--- config.mk ---
export PLATFORM = asap7
export DESIGN_NAME = spad_read_sequencer
export DESIGN_NICKNAME = d
export VERILOG_FILES = /design/src/rtl/spad_read_sequencer.sv
export SDC_FILE = /design/constraint.sdc
export NUM_CORES = 1
export LEC_CHECK = 0
export BUFFER_PORTS_ARGS = -buffer_cell BUFx2_ASAP7_75t_R
export CORE_ASPECT_RATIO = 1.2
export CORE_MARGIN = 1.5
export CORE_UTILIZATION = 60
export CORNER = BC
export CTS_CLUSTER_SIZE = 10
export DETAILED_ROUTE_END_ITERATION = 10
export PLACE_DENSITY = 0.83
export SLEW_MARGIN = 10
export SYNTH_ARGS = -nofsm -noshare
export SYNTH_HDL_FRONTEND = slang
export SYNTH_SLANG_ARGS = --single-unit
--- constraint.sdc ---
# times in ps, capacitances in fF
create_clock -name clk -period 610 [get_ports clk]
set_input_delay 30.5 -clock clk [delete_from_list [all_inputs] [get_ports clk]]
set_output_delay 30.5 -clock clk [all_outputs]
set_load 1 [all_outputs]
--- src/rtl/spad_read_sequencer.sv ---
// spad_read_sequencer: streams (filter, ifmap) operand pairs from PE scratchpads to the MAC
// with credit-gated reads and a 2-entry skid FIFO that absorbs the 1-cycle spad latency.
module spad_read_sequencer #(
  parameter int DATA_W = 8,
  parameter int FILT_LEN = 3,
  parameter int NUM_OUT = 5,
  parameter int STRIDE = 1,
  parameter int IF_DEPTH = 8,
  localparam int FA_W = FILT_LEN > 1 ? $clog2(FILT_LEN) : 1,
  localparam int IA_W = IF_DEPTH > 1 ? $clog2(IF_DEPTH) : 1
) (
  input  logic              clk,
  input  logic              rstn,
  input  logic              start,
  input  logic              filt_loaded,
  input  logic [IA_W:0]     if_wr_count,
  output logic              rd_en,
  output logic [FA_W-1:0]   filt_raddr,
  output logic [IA_W-1:0]   if_raddr,
  input  logic [DATA_W-1:0] filt_rdata,
  input  logic [DATA_W-1:0] if_rdata,
  output logic              out_valid,
  input  logic              out_ready,
  output logic [DATA_W-1:0] out_filt,
  output logic [DATA_W-1:0] out_ifmap,
  output logic              out_last_k,
  output logic              out_last,
  output logic              busy,
  output logic              done
);
  localparam int OW = NUM_OUT > 1 ? $clog2(NUM_OUT) : 1;
  localparam int IW = IA_W + 1;
  typedef enum logic [1:0] {IDLE, RUN, DRAIN} state_t;
  state_t state;
  logic [FA_W-1:0] k;
  logic [OW-1:0] o;
  logic [IW-1:0] idx;
  logic inflight, p_last_k, p_last, last_k, last_o, pop, wp, rp;
  logic [1:0] cnt;
  logic [2*DATA_W+1:0] mem [2];
  assign idx = IW'(o) * IW'(STRIDE) + IW'(k);
  assign last_k = k == FA_W'(FILT_LEN - 1);
  assign last_o = o == OW'(NUM_OUT - 1);
  assign out_valid = cnt != 2'd0;
  assign pop = out_valid && out_ready;
  // A pop this cycle frees a slot in time for the data this read returns next cycle.
  assign rd_en = state == RUN && idx < if_wr_count && 3'(cnt) + 3'(inflight) <= 3'd1 + 3'(pop);
  assign filt_raddr = k;
  assign if_raddr = idx[IA_W-1:0];
  assign {out_filt, out_ifmap, out_last_k, out_last} = mem[rp];
  assign busy = state != IDLE;
  always_ff @(posedge clk) begin
    if (!rstn) begin
      state <= IDLE;
      k <= '0;
      o <= '0;
      inflight <= 1'b0;
      p_last_k <= 1'b0;
      p_last <= 1'b0;
      wp <= 1'b0;
      rp <= 1'b0;
      cnt <= 2'd0;
      done <= 1'b0;
      mem[0] <= '0;
      mem[1] <= '0;
    end else begin
      done <= 1'b0;
      inflight <= rd_en;
      p_last_k <= last_k;
      p_last <= last_k && last_o;
      if (inflight) begin
        mem[wp] <= {filt_rdata, if_rdata, p_last_k, p_last};
        wp <= ~wp;
      end
      if (pop) rp <= ~rp;
      cnt <= cnt + 2'(inflight) - 2'(pop);
      if (state == IDLE && start && filt_loaded) state <= RUN;
      if (rd_en) begin
        k <= last_k ? '0 : k + FA_W'(1);
        if (last_k) o <= last_o ? '0 : o + OW'(1);
        if (last_k && last_o) state <= DRAIN;
      end
      if (state == DRAIN && cnt == 2'd0 && !inflight) begin
        state <= IDLE;
        done <= 1'b1;
      end
    end
  end
endmodule

Yosys cells after proc, flatten, opt, wreduce, memory -nomap -nowiden:

Memory sizes are Yosys's and may differ from the RTL's. A register that Yosys moved wholly into a read port is not among the register bits.
Cells that the tools add are included.

* flip-flop bits (word level): 15
* memory bits (writable): 36
* input bits: 25
* output and inout port bits: 27
* logic and storage cells: 58
* memories kept: 1

Memory list
* mem: words 2, bits a word 18, rd ports 1, clocked after Yosys merged registers in 1, wr ports 2, line 40 `logic [2*DATA_W+1:0] mem [2];`

* add/sub/neg operators: 7
* order comparisons: 2
* eq/ne operators: 4
* multiplexer cells: 15
* bitwise gates (word level): 3
* reduce and logical (&&, ||, !) cells: 16

Operators with widths (number)
* 18-bit 2-to-1 mux: 1
* 18-bit OR reduction: 1
* 1-bit 2-to-1 mux: 9
* 1-bit logical AND: 8
* 2-bit 2-to-1 mux: 4
* 3-bit by 2-bit adder with 4-bit output: 1
* 2-bit equality test (second input constant): 2
* 2-bit zero test: 2
* 4-bit less-than comparator: 1
* 2-bit nonzero test: 2
* 2-bit by 1-bit adder with 3-bit output: 1
* 3-bit by 1-bit adder with 3-bit output (second input constant): 1
* 3-bit equality test (second input constant): 1
* 3-bit by 2-bit less-or-equal comparator with 1-bit output: 1
* 3-bit 2-to-1 mux: 1
* 1-bit NOT: 3
* 1-bit by 1-bit adder with 2-bit output (first input constant): 1
* 2-bit by 1-bit adder with 2-bit output: 1
* 2-bit by 1-bit adder with 2-bit output (second input constant): 1
* 2-bit by 1-bit equality test with 1-bit output (second input constant): 1
* 2-bit AND reduction: 1
* 2-bit OR reduction: 1
* 2-bit by 1-bit subtractor with 2-bit output: 1
* 1-bit zero test: 1

Longest topological paths before layout:

Gate-level depths: netlist of the first run.

* word-level depth: 6
* mapped depth: 9
* depth with buffers taken out: 8

Least setup slack after synthesis of the first run:

Ideal clock, no wire load.

* kind: register -> register
* from: reg o[0]
* to: reg o[0]
* library setup time: 6.9 ps
* arrival: 240.0 ps
* data required time: 603.1 ps
* slack: 363.0 ps
* stages on the path, launching flop included: 9
* buffers on the path: 1
* clock period less this slack: 247.0 ps
* cells stage by stage: DFFHQNx1 > BUFx6f > OR2x2 > FAx1 > AOI211x1 > OR4x1 > AND3x2 > OA211x2 > OA21x2

* longest elaborated chain between the ends: 5
* elaborated cells between the ends (all ways): 8
* those cells by class: add/sub (2); order compare (1); eq/ne (1); mux (1); reduce/logical (3)

RTL lines
* start: declaration: line 36 `logic [OW-1:0] o;`
* start signal: assignment: line 80 `if (last_k) o <= last_o ? '0 : o + OW'(1);`
* 3-bit by 2-bit adder with 4-bit output: line 41 `assign idx = IW'(o) * IW'(STRIDE) + IW'(k);`
* net if_raddr[1]: line 19 `output logic [IA_W-1:0] if_raddr,`
* 4-bit less-than comparator: line 47 `assign rd_en = state == RUN && idx < if_wr_count && 3'(cnt) + 3'(inflight) <= 3'd1 + 3'(pop);`
* 1-bit logical AND (2 in a row): line 47
* 2-bit AND reduction (no source line)

The timed path passes the listed nets, and every way through them passes these cells.
A chain may end at the register's enable or synchronous reset.

Worst setup path after layout of the first run:

* from: reg o[0]
* to: out rd_en

* longest elaborated chain between the ends: 4

RTL lines
* 3-bit by 2-bit adder with 4-bit output: line 41
* 4-bit less-than comparator: line 47
* 1-bit logical AND (2 in a row): line 47
* end: declaration: line 17 `output logic rd_en,`

No other way between the ends.

==> flow_metrics.env, run 1 <==
export IMPL_pin_count=52
export IMPL_final_cell_mix="BUFx2, INVx1, DFFHQNx1, AND3x1, OA21x2"
export IMPL_fmax_mhz=3200
export IMPL_cts_resized=0
export IMPL_insertion_delay_ps=43
export IMPL_setup_violations=0
export IMPL_ys_seq_elements=52
export IMPL_worst_ir_drop_vdd_uv=1880
export IMPL_overflow=0
export IMPL_avgSynthCellArea_um2=0.124
export IMPL_crit_arrival_ps=282
export IMPL_synthDistinctLibCells=29
export IMPL_io_buffers=51
export IMPL_fin_ws_ps=298
export IMPL_layout_nets=363
export IMPL_drt_initial_drc_count=31
export IMPL_cts_tree="built"
export IMPL_synth_nets=310
export IMPL_finalWeightedCongestion=0.507
export IMPL_final_instance_count_excl_fill=398
export IMPL_tightest_slew_ps=233
export IMPL_cts_clk_slew_worst_paths_ps=36
export IMPL_m2Wirelength_um=228
export IMPL_end_kind="output pin"
export IMPL_antenna_cells=0
export IMPL_cts_root_buf="BUFx2"
export IMPL_synth_area_um2=35.1
export IMPL_dp_cells=374
export IMPL_cts_buffers=5
export IMPL_initial_utilization_pct=62.2
export IMPL_slew_headroom_pct=27.1
export IMPL_leakagePower_nw=26.5
export IMPL_dr_wl_m3_um=298
export IMPL_die_area_um2=114
export IMPL_design_area_um2=41.4
export IMPL_hold_depth=3
export IMPL_status="finished, final reports clean"
export IMPL_finalCriticalPeriod_ps=312
export IMPL_holdWs_ps=9.28
export IMPL_drive_above_1_share_pct=34.9
export IMPL_rsz0062_at_grt="false"
export IMPL_hold_start="if_rdata[5]"
export IMPL_ctsLongestPathBuffers=2
export IMPL_total_power_mw=0.264
export IMPL_r2r_cells=7
export IMPL_viasPerCell=6.21
export IMPL_critical_path_class="reg -> out"
export IMPL_drv_slew=0
export IMPL_vias=2472
export IMPL_final_common_cell="BUFx2"
export IMPL_area_delta_synth_final_pct=18.0
export IMPL_fin_setup_tns_ps=0
export IMPL_period_share_pct=51.2
export IMPL_rows=30
export IMPL_setup_worst_path_start_class="register"
export IMPL_cts_max_level=2
export IMPL_drc=0
export IMPL_reg2reg_to="state[1]$_SDFF_PP0_"
export IMPL_grt_total_usage_pct=6.90
export IMPL_cts_sinks=52
export IMPL_maxCapViolCount=0
export IMPL_hp_class="in -> reg"
export IMPL_place_ws_ps=346
export IMPL_cts_hold_buf=16
export IMPL_r2r_slack_ps=345
export IMPL_worstPathRequired_ps=580
export IMPL_worstPathMaxFanout=8
export IMPL_seq_area_frac_synth_pct=43.2
export IMPL_p_per_area_nw_per_um2=6380
export IMPL_die_w_um=9.98
export IMPL_worst_hold_path_endpoint="mem[0][7]$_SDFFCE_PN0P_"
export IMPL_yosys_warnings=1
export IMPL_totalWireLength_um=613
export IMPL_routedWlPerCell_um=1.54
export IMPL_grt_pass1_wl_um=1020
export IMPL_core_um2=56.4
export IMPL_hold_violations=0
export IMPL_dpl_cell_area_um2=38.9
export IMPL_postCtsSetupBuffers=0
export IMPL_dr_pass1_iters=4
export IMPL_grt_pass1_vias=2434
export IMPL_finClkSkew_ps=4.39
export IMPL_wl_m4_um=54
export IMPL_die_h_um=11.4
export IMPL_syn_inst=284
export IMPL_dp_hpwl_um=418
export IMPL_ant_nets=0
export IMPL_crit_reg2reg_launch="o[0]$_SDFFE_PN0P_"
export IMPL_utilization_pct=73.4
export IMPL_grt_max_degree=38
[area by class of cell]
| cell class | instances | area (um^2) |
|---|---|---|
| clock buffers | 8 | 1.36 |
| fillers | 320 | 15.0 |
| inverters | 53 | 2.32 |
| multi-input cells | 158 | 16.0 |
| flip-flops and latches | 52 | 15.2 |
| well taps | 60 | 1.75 |
| repair buffers | 67 | 4.88 |
[registers in the layout, summed over array words and instances, names as in the netlist, named ones only]
signal,cells
o,3
rp,1
p_last,1
p_last_k,1
state,2
filt_raddr,2
mem,36
done,1
inflight,1
wp,1
cnt,2
[worst max path at each step]
stage                                 start                 to  slack (ps)
final                     o[0]$_SDFFE_PN0P_              rd_en         298
after CTS                 o[0]$_SDFFE_PN0P_              rd_en         298
after global placement    o[0]$_SDFFE_PN0P_  o[0]$_SDFFE_PN0P_         352
after floorplan           o[0]$_SDFFE_PN0P_  o[0]$_SDFFE_PN0P_         363
after detailed placement  o[0]$_SDFFE_PN0P_  o[0]$_SDFFE_PN0P_         346
after global routing      o[0]$_SDFFE_PN0P_              rd_en         285
[worst max-delay path, cell delays in order, from the launching register on]
cell and delay, ps:
DFFHQNx1 64, OR2x2 26, FAx1 53, AOI211x1 20, OR4x1 34, AND2x2 24
BUFx2 17
[logic make-up (layout without fill, tap and decap cells)]
logic type | after synthesis | in the layout | share of synthesized area [%]
xor+xnor | 4 | 4 | 1.87
flops | 52 | 52 | 43.2
compound gates | 76 | 76 | 23.2
buf+inv | 74 | 128 | 11.3
fa+ha+maj | 2 | 2 | 0.955
simple gates | 76 | 76 | 19.5
[report_power, final]
| group | switching [mW] | total [mW] | leakage (nW) | internal, mW |
|---|---|---|---|---|
| Sequential | 0.00356 | 0.135 | 8.56 | 0.132 |
| Clock | 0.0428 | 0.102 | 1.22 | 0.0590 |
| Combinational | 0.0116 | 0.0275 | 16.7 | 0.0158 |
[synthesized netlist by cell type]
library cell | count | area [um^2]
MAJx2 | 1 | 0.131
AO22x1 | 18 | 2.36
BUFx4f | 1 | 0.117
OA21x2 | 28 | 2.86
AND2x2 | 5 | 0.437
BUFx2 | 18 | 1.31
FAx1 | 1 | 0.204
INVx1 | 53 | 2.32
NAND2x1 | 24 | 2.10
XOR2x2 | 1 | 0.160
NAND3x1 | 1 | 0.160
AND5x1 | 1 | 0.117
OAI21x1 | 2 | 0.233
AO21x1 | 22 | 1.92
XOR2x1 | 1 | 0.175
BUFx6f | 1 | 0.146
BUFx3 | 1 | 0.0875
AND4x1 | 3 | 0.306
AND3x1 | 30 | 2.62
OR3x1 | 1 | 0.0875
AOI21x1 | 2 | 0.233
OR2x2 | 2 | 0.175
AOI211x1 | 1 | 0.175
OR4x1 | 2 | 0.204
NOR2x1 | 6 | 0.525
OA211x2 | 3 | 0.350
AND3x2 | 1 | 0.102
DFFHQNx1 | 52 | 15.2
XNOR2x2 | 2 | 0.321
[metal layers]
metal	track usage, %	vias to the layer above	part of all wire, %
M3	15.0	129	49
M7	0	-	0
M1	-	1024	-
M2	13.1	1288	37
M6	0	0	0
M4	2.47	31	8.8
M5	2.87	0	5.2
Power figures use the tool's default switching activity.
==> run 2: changes to the inputs <==
- CORE_UTILIZATION: 60 -> 50
- PLACE_DENSITY: 0.83 -> 0.74
- clock period: 610 -> 270 ps (I/O delays scaled with it)
==> run 2 against run 1 <==
Hold slack worse by 6.1 ps. Cell count up 8.0%. Clock skew is 0.31 ps higher. Global-route usage fell by 0.60 points. Non-clock buffer count increased by 26. Clock-buffer cell count down 1. Combinational power rose to 2.6 times the previous value.
==> flow_metrics.env, run 2 (synthesis gave the netlist of run 1 again) <==
export IMPL_status="finished, final reports clean"
export IMPL_fin_setup_tns_ps=0
export IMPL_total_power_mw=0.573
export IMPL_grt_total_usage_pct=6.30
export IMPL_hold_violations=0
export IMPL_cts_clk_slew_worst_paths_ps=37
export IMPL_setup_violations=0
export IMPL_overflow=0
export IMPL_drv_slew=0
export IMPL_seq_area_um2=15.2
export IMPL_dr_pass1_iters=3
export IMPL_initial_utilization_pct=51.8
export IMPL_hp_class="in -> reg"
export IMPL_cts_tree="built"
export IMPL_design_area_um2=43.3
export IMPL_finalWeightedCongestion=0.533
export IMPL_grt_pass1_wl_um=1090
export IMPL_core_um2=67.8
export IMPL_fillers=356
export IMPL_dpl_cell_area_um2=39.4
export IMPL_largestRegisters="mem x36, o x3"
export IMPL_fmax_mhz=3860
export IMPL_drive_above_1_share_pct=39.8
export IMPL_insertion_delay_ps=43
export IMPL_utilization_pct=63.9
export IMPL_largest_reg_flops=36
export IMPL_wl_m4_um=50
export IMPL_p_per_area_nw_per_um2=13200
export IMPL_cts_sinks=52
export IMPL_multi_input_area_um2=16.0
export IMPL_antenna_cells=0
export IMPL_end_kind="output pin"
export IMPL_top_register="mem"
export IMPL_area_delta_synth_final_pct=23.5
export IMPL_cts_root_buf="BUFx2"
export IMPL_viasPerCell=5.92
export IMPL_pin_count=52
export IMPL_m2Wirelength_um=245
export IMPL_ant_nets=0
export IMPL_die_area_um2=130
export IMPL_cts_max_level=2
export IMPL_ctsLongestPathBuffers=2
export IMPL_holdWs_ps=3.16
export IMPL_finClkSkew_ps=4.70
export IMPL_worst_ir_drop_vdd_uv=3580
export IMPL_die_w_um=10.6
export IMPL_dp_hpwl_um=436
export IMPL_crit_arrival_ps=245
export IMPL_slew_headroom_pct=69.1
export IMPL_totalWireLength_um=640
export IMPL_dr_wl_m3_um=313
export IMPL_die_h_um=12.2
export IMPL_cts_buffers=5
export IMPL_maxCapViolCount=0
export IMPL_grt_pass1_vias=2597
export IMPL_tightest_slew_ps=98.9
export IMPL_finalCriticalPeriod_ps=259
export IMPL_critical_path_class="reg -> out"
export IMPL_rows=33
export IMPL_rsz0062_at_grt="false"
export IMPL_leakagePower_nw=27.8
export IMPL_drc=0
export IMPL_setup_worst_path_start_class="register"
export IMPL_vias=2547
export IMPL_final_common_cell="BUFx2"
export IMPL_period_share_pct=95.9
export IMPL_io_buffers=51
export IMPL_grt_max_degree=37
export IMPL_drt_initial_drc_count=30
export IMPL_worstPathMaxFanout=5
export IMPL_layout_nets=389
export IMPL_routedWlPerCell_um=1.49
export IMPL_final_cell_mix="BUFx2, INVx1, DFFHQNx1, AND3x1, OA21x2"
export IMPL_worstPathRequired_ps=257
[run 2: cell type report]
| cell class | instances | area share, % |
|---|---|---|
| clock buffer | 7 | 2.39 |
| clock inverter | 1 | 0.168 |
| timing repair buffer | 93 | 15.8 |
| tap | 66 | 4.44 |
| multi-input combinational | 158 | 36.8 |
| inverter | 53 | 5.35 |
| sequential | 52 | 35.0 |
[run 2: per-layer routing]
metal / up-vias / track usage [%] / part of all wire, %
M1: 1077 / - / -
M4: 30 / 2.41 / 7.8
M3: 118 / 13.7 / 49
M7: - / 0 / 0
M5: 0 / 2.02 / 4.5
M6: 0 / 0 / 0
M2: 1322 / 12.3 / 38
[run 2: stage by stage]
stage               std cells  worst slack (ps)
floorplan                 284              23.0
global placement          384              35.1
detailed placement        384              31.2
CTS                       429            0.0206
global route              430              1.00
finish                    430              11.2
[run 2: worst max-delay path, cell delays in order (launching register included)]
cell	delay, ps
DFFHQNx1	43
OR2x2	19
FAx1	34
BUFx3	19
AOI211x1	13
OR4x1	33
AND2x2	24
BUFx2	17
[run 2: power breakdown]
group          switching, mW  internal (mW)
Clock                 0.0960          0.102
Sequential           0.00493          0.297
Combinational         0.0311         0.0409
[run 2: final timing paths]
| path | from | to | slack (ps) | depth (start not counted) |
|---|---|---|---|---|
| hold reg to reg | p_last_k$_SDFF_PN0_ | mem[1][1]$_SDFFCE_PN0P_ | 41 | 2 |
| setup reg to reg | filt_raddr[0]$_SDFFE_PN0P_ | state[1]$_SDFF_PP0_ | 37 | 8 |
| setup / recovery | o[0]$_SDFFE_PN0P_ | rd_en | 11 | 7 |
| hold / removal | filt_rdata[0] | mem[0][10]$_SDFFCE_PN0P_ | 3 | 4 |
[run 2: timing repair]
| item | 4_1_cts | 5_1_grt |
|---|---|---|
| setup buffers | 0 | 1 |
| endpoints found under the setup margin | 0 | 1 |
| hold buffers | 37 | 0 |
| hold endpoints to repair | 36 | 0 |
| gates resized for setup | 0 | 1 |
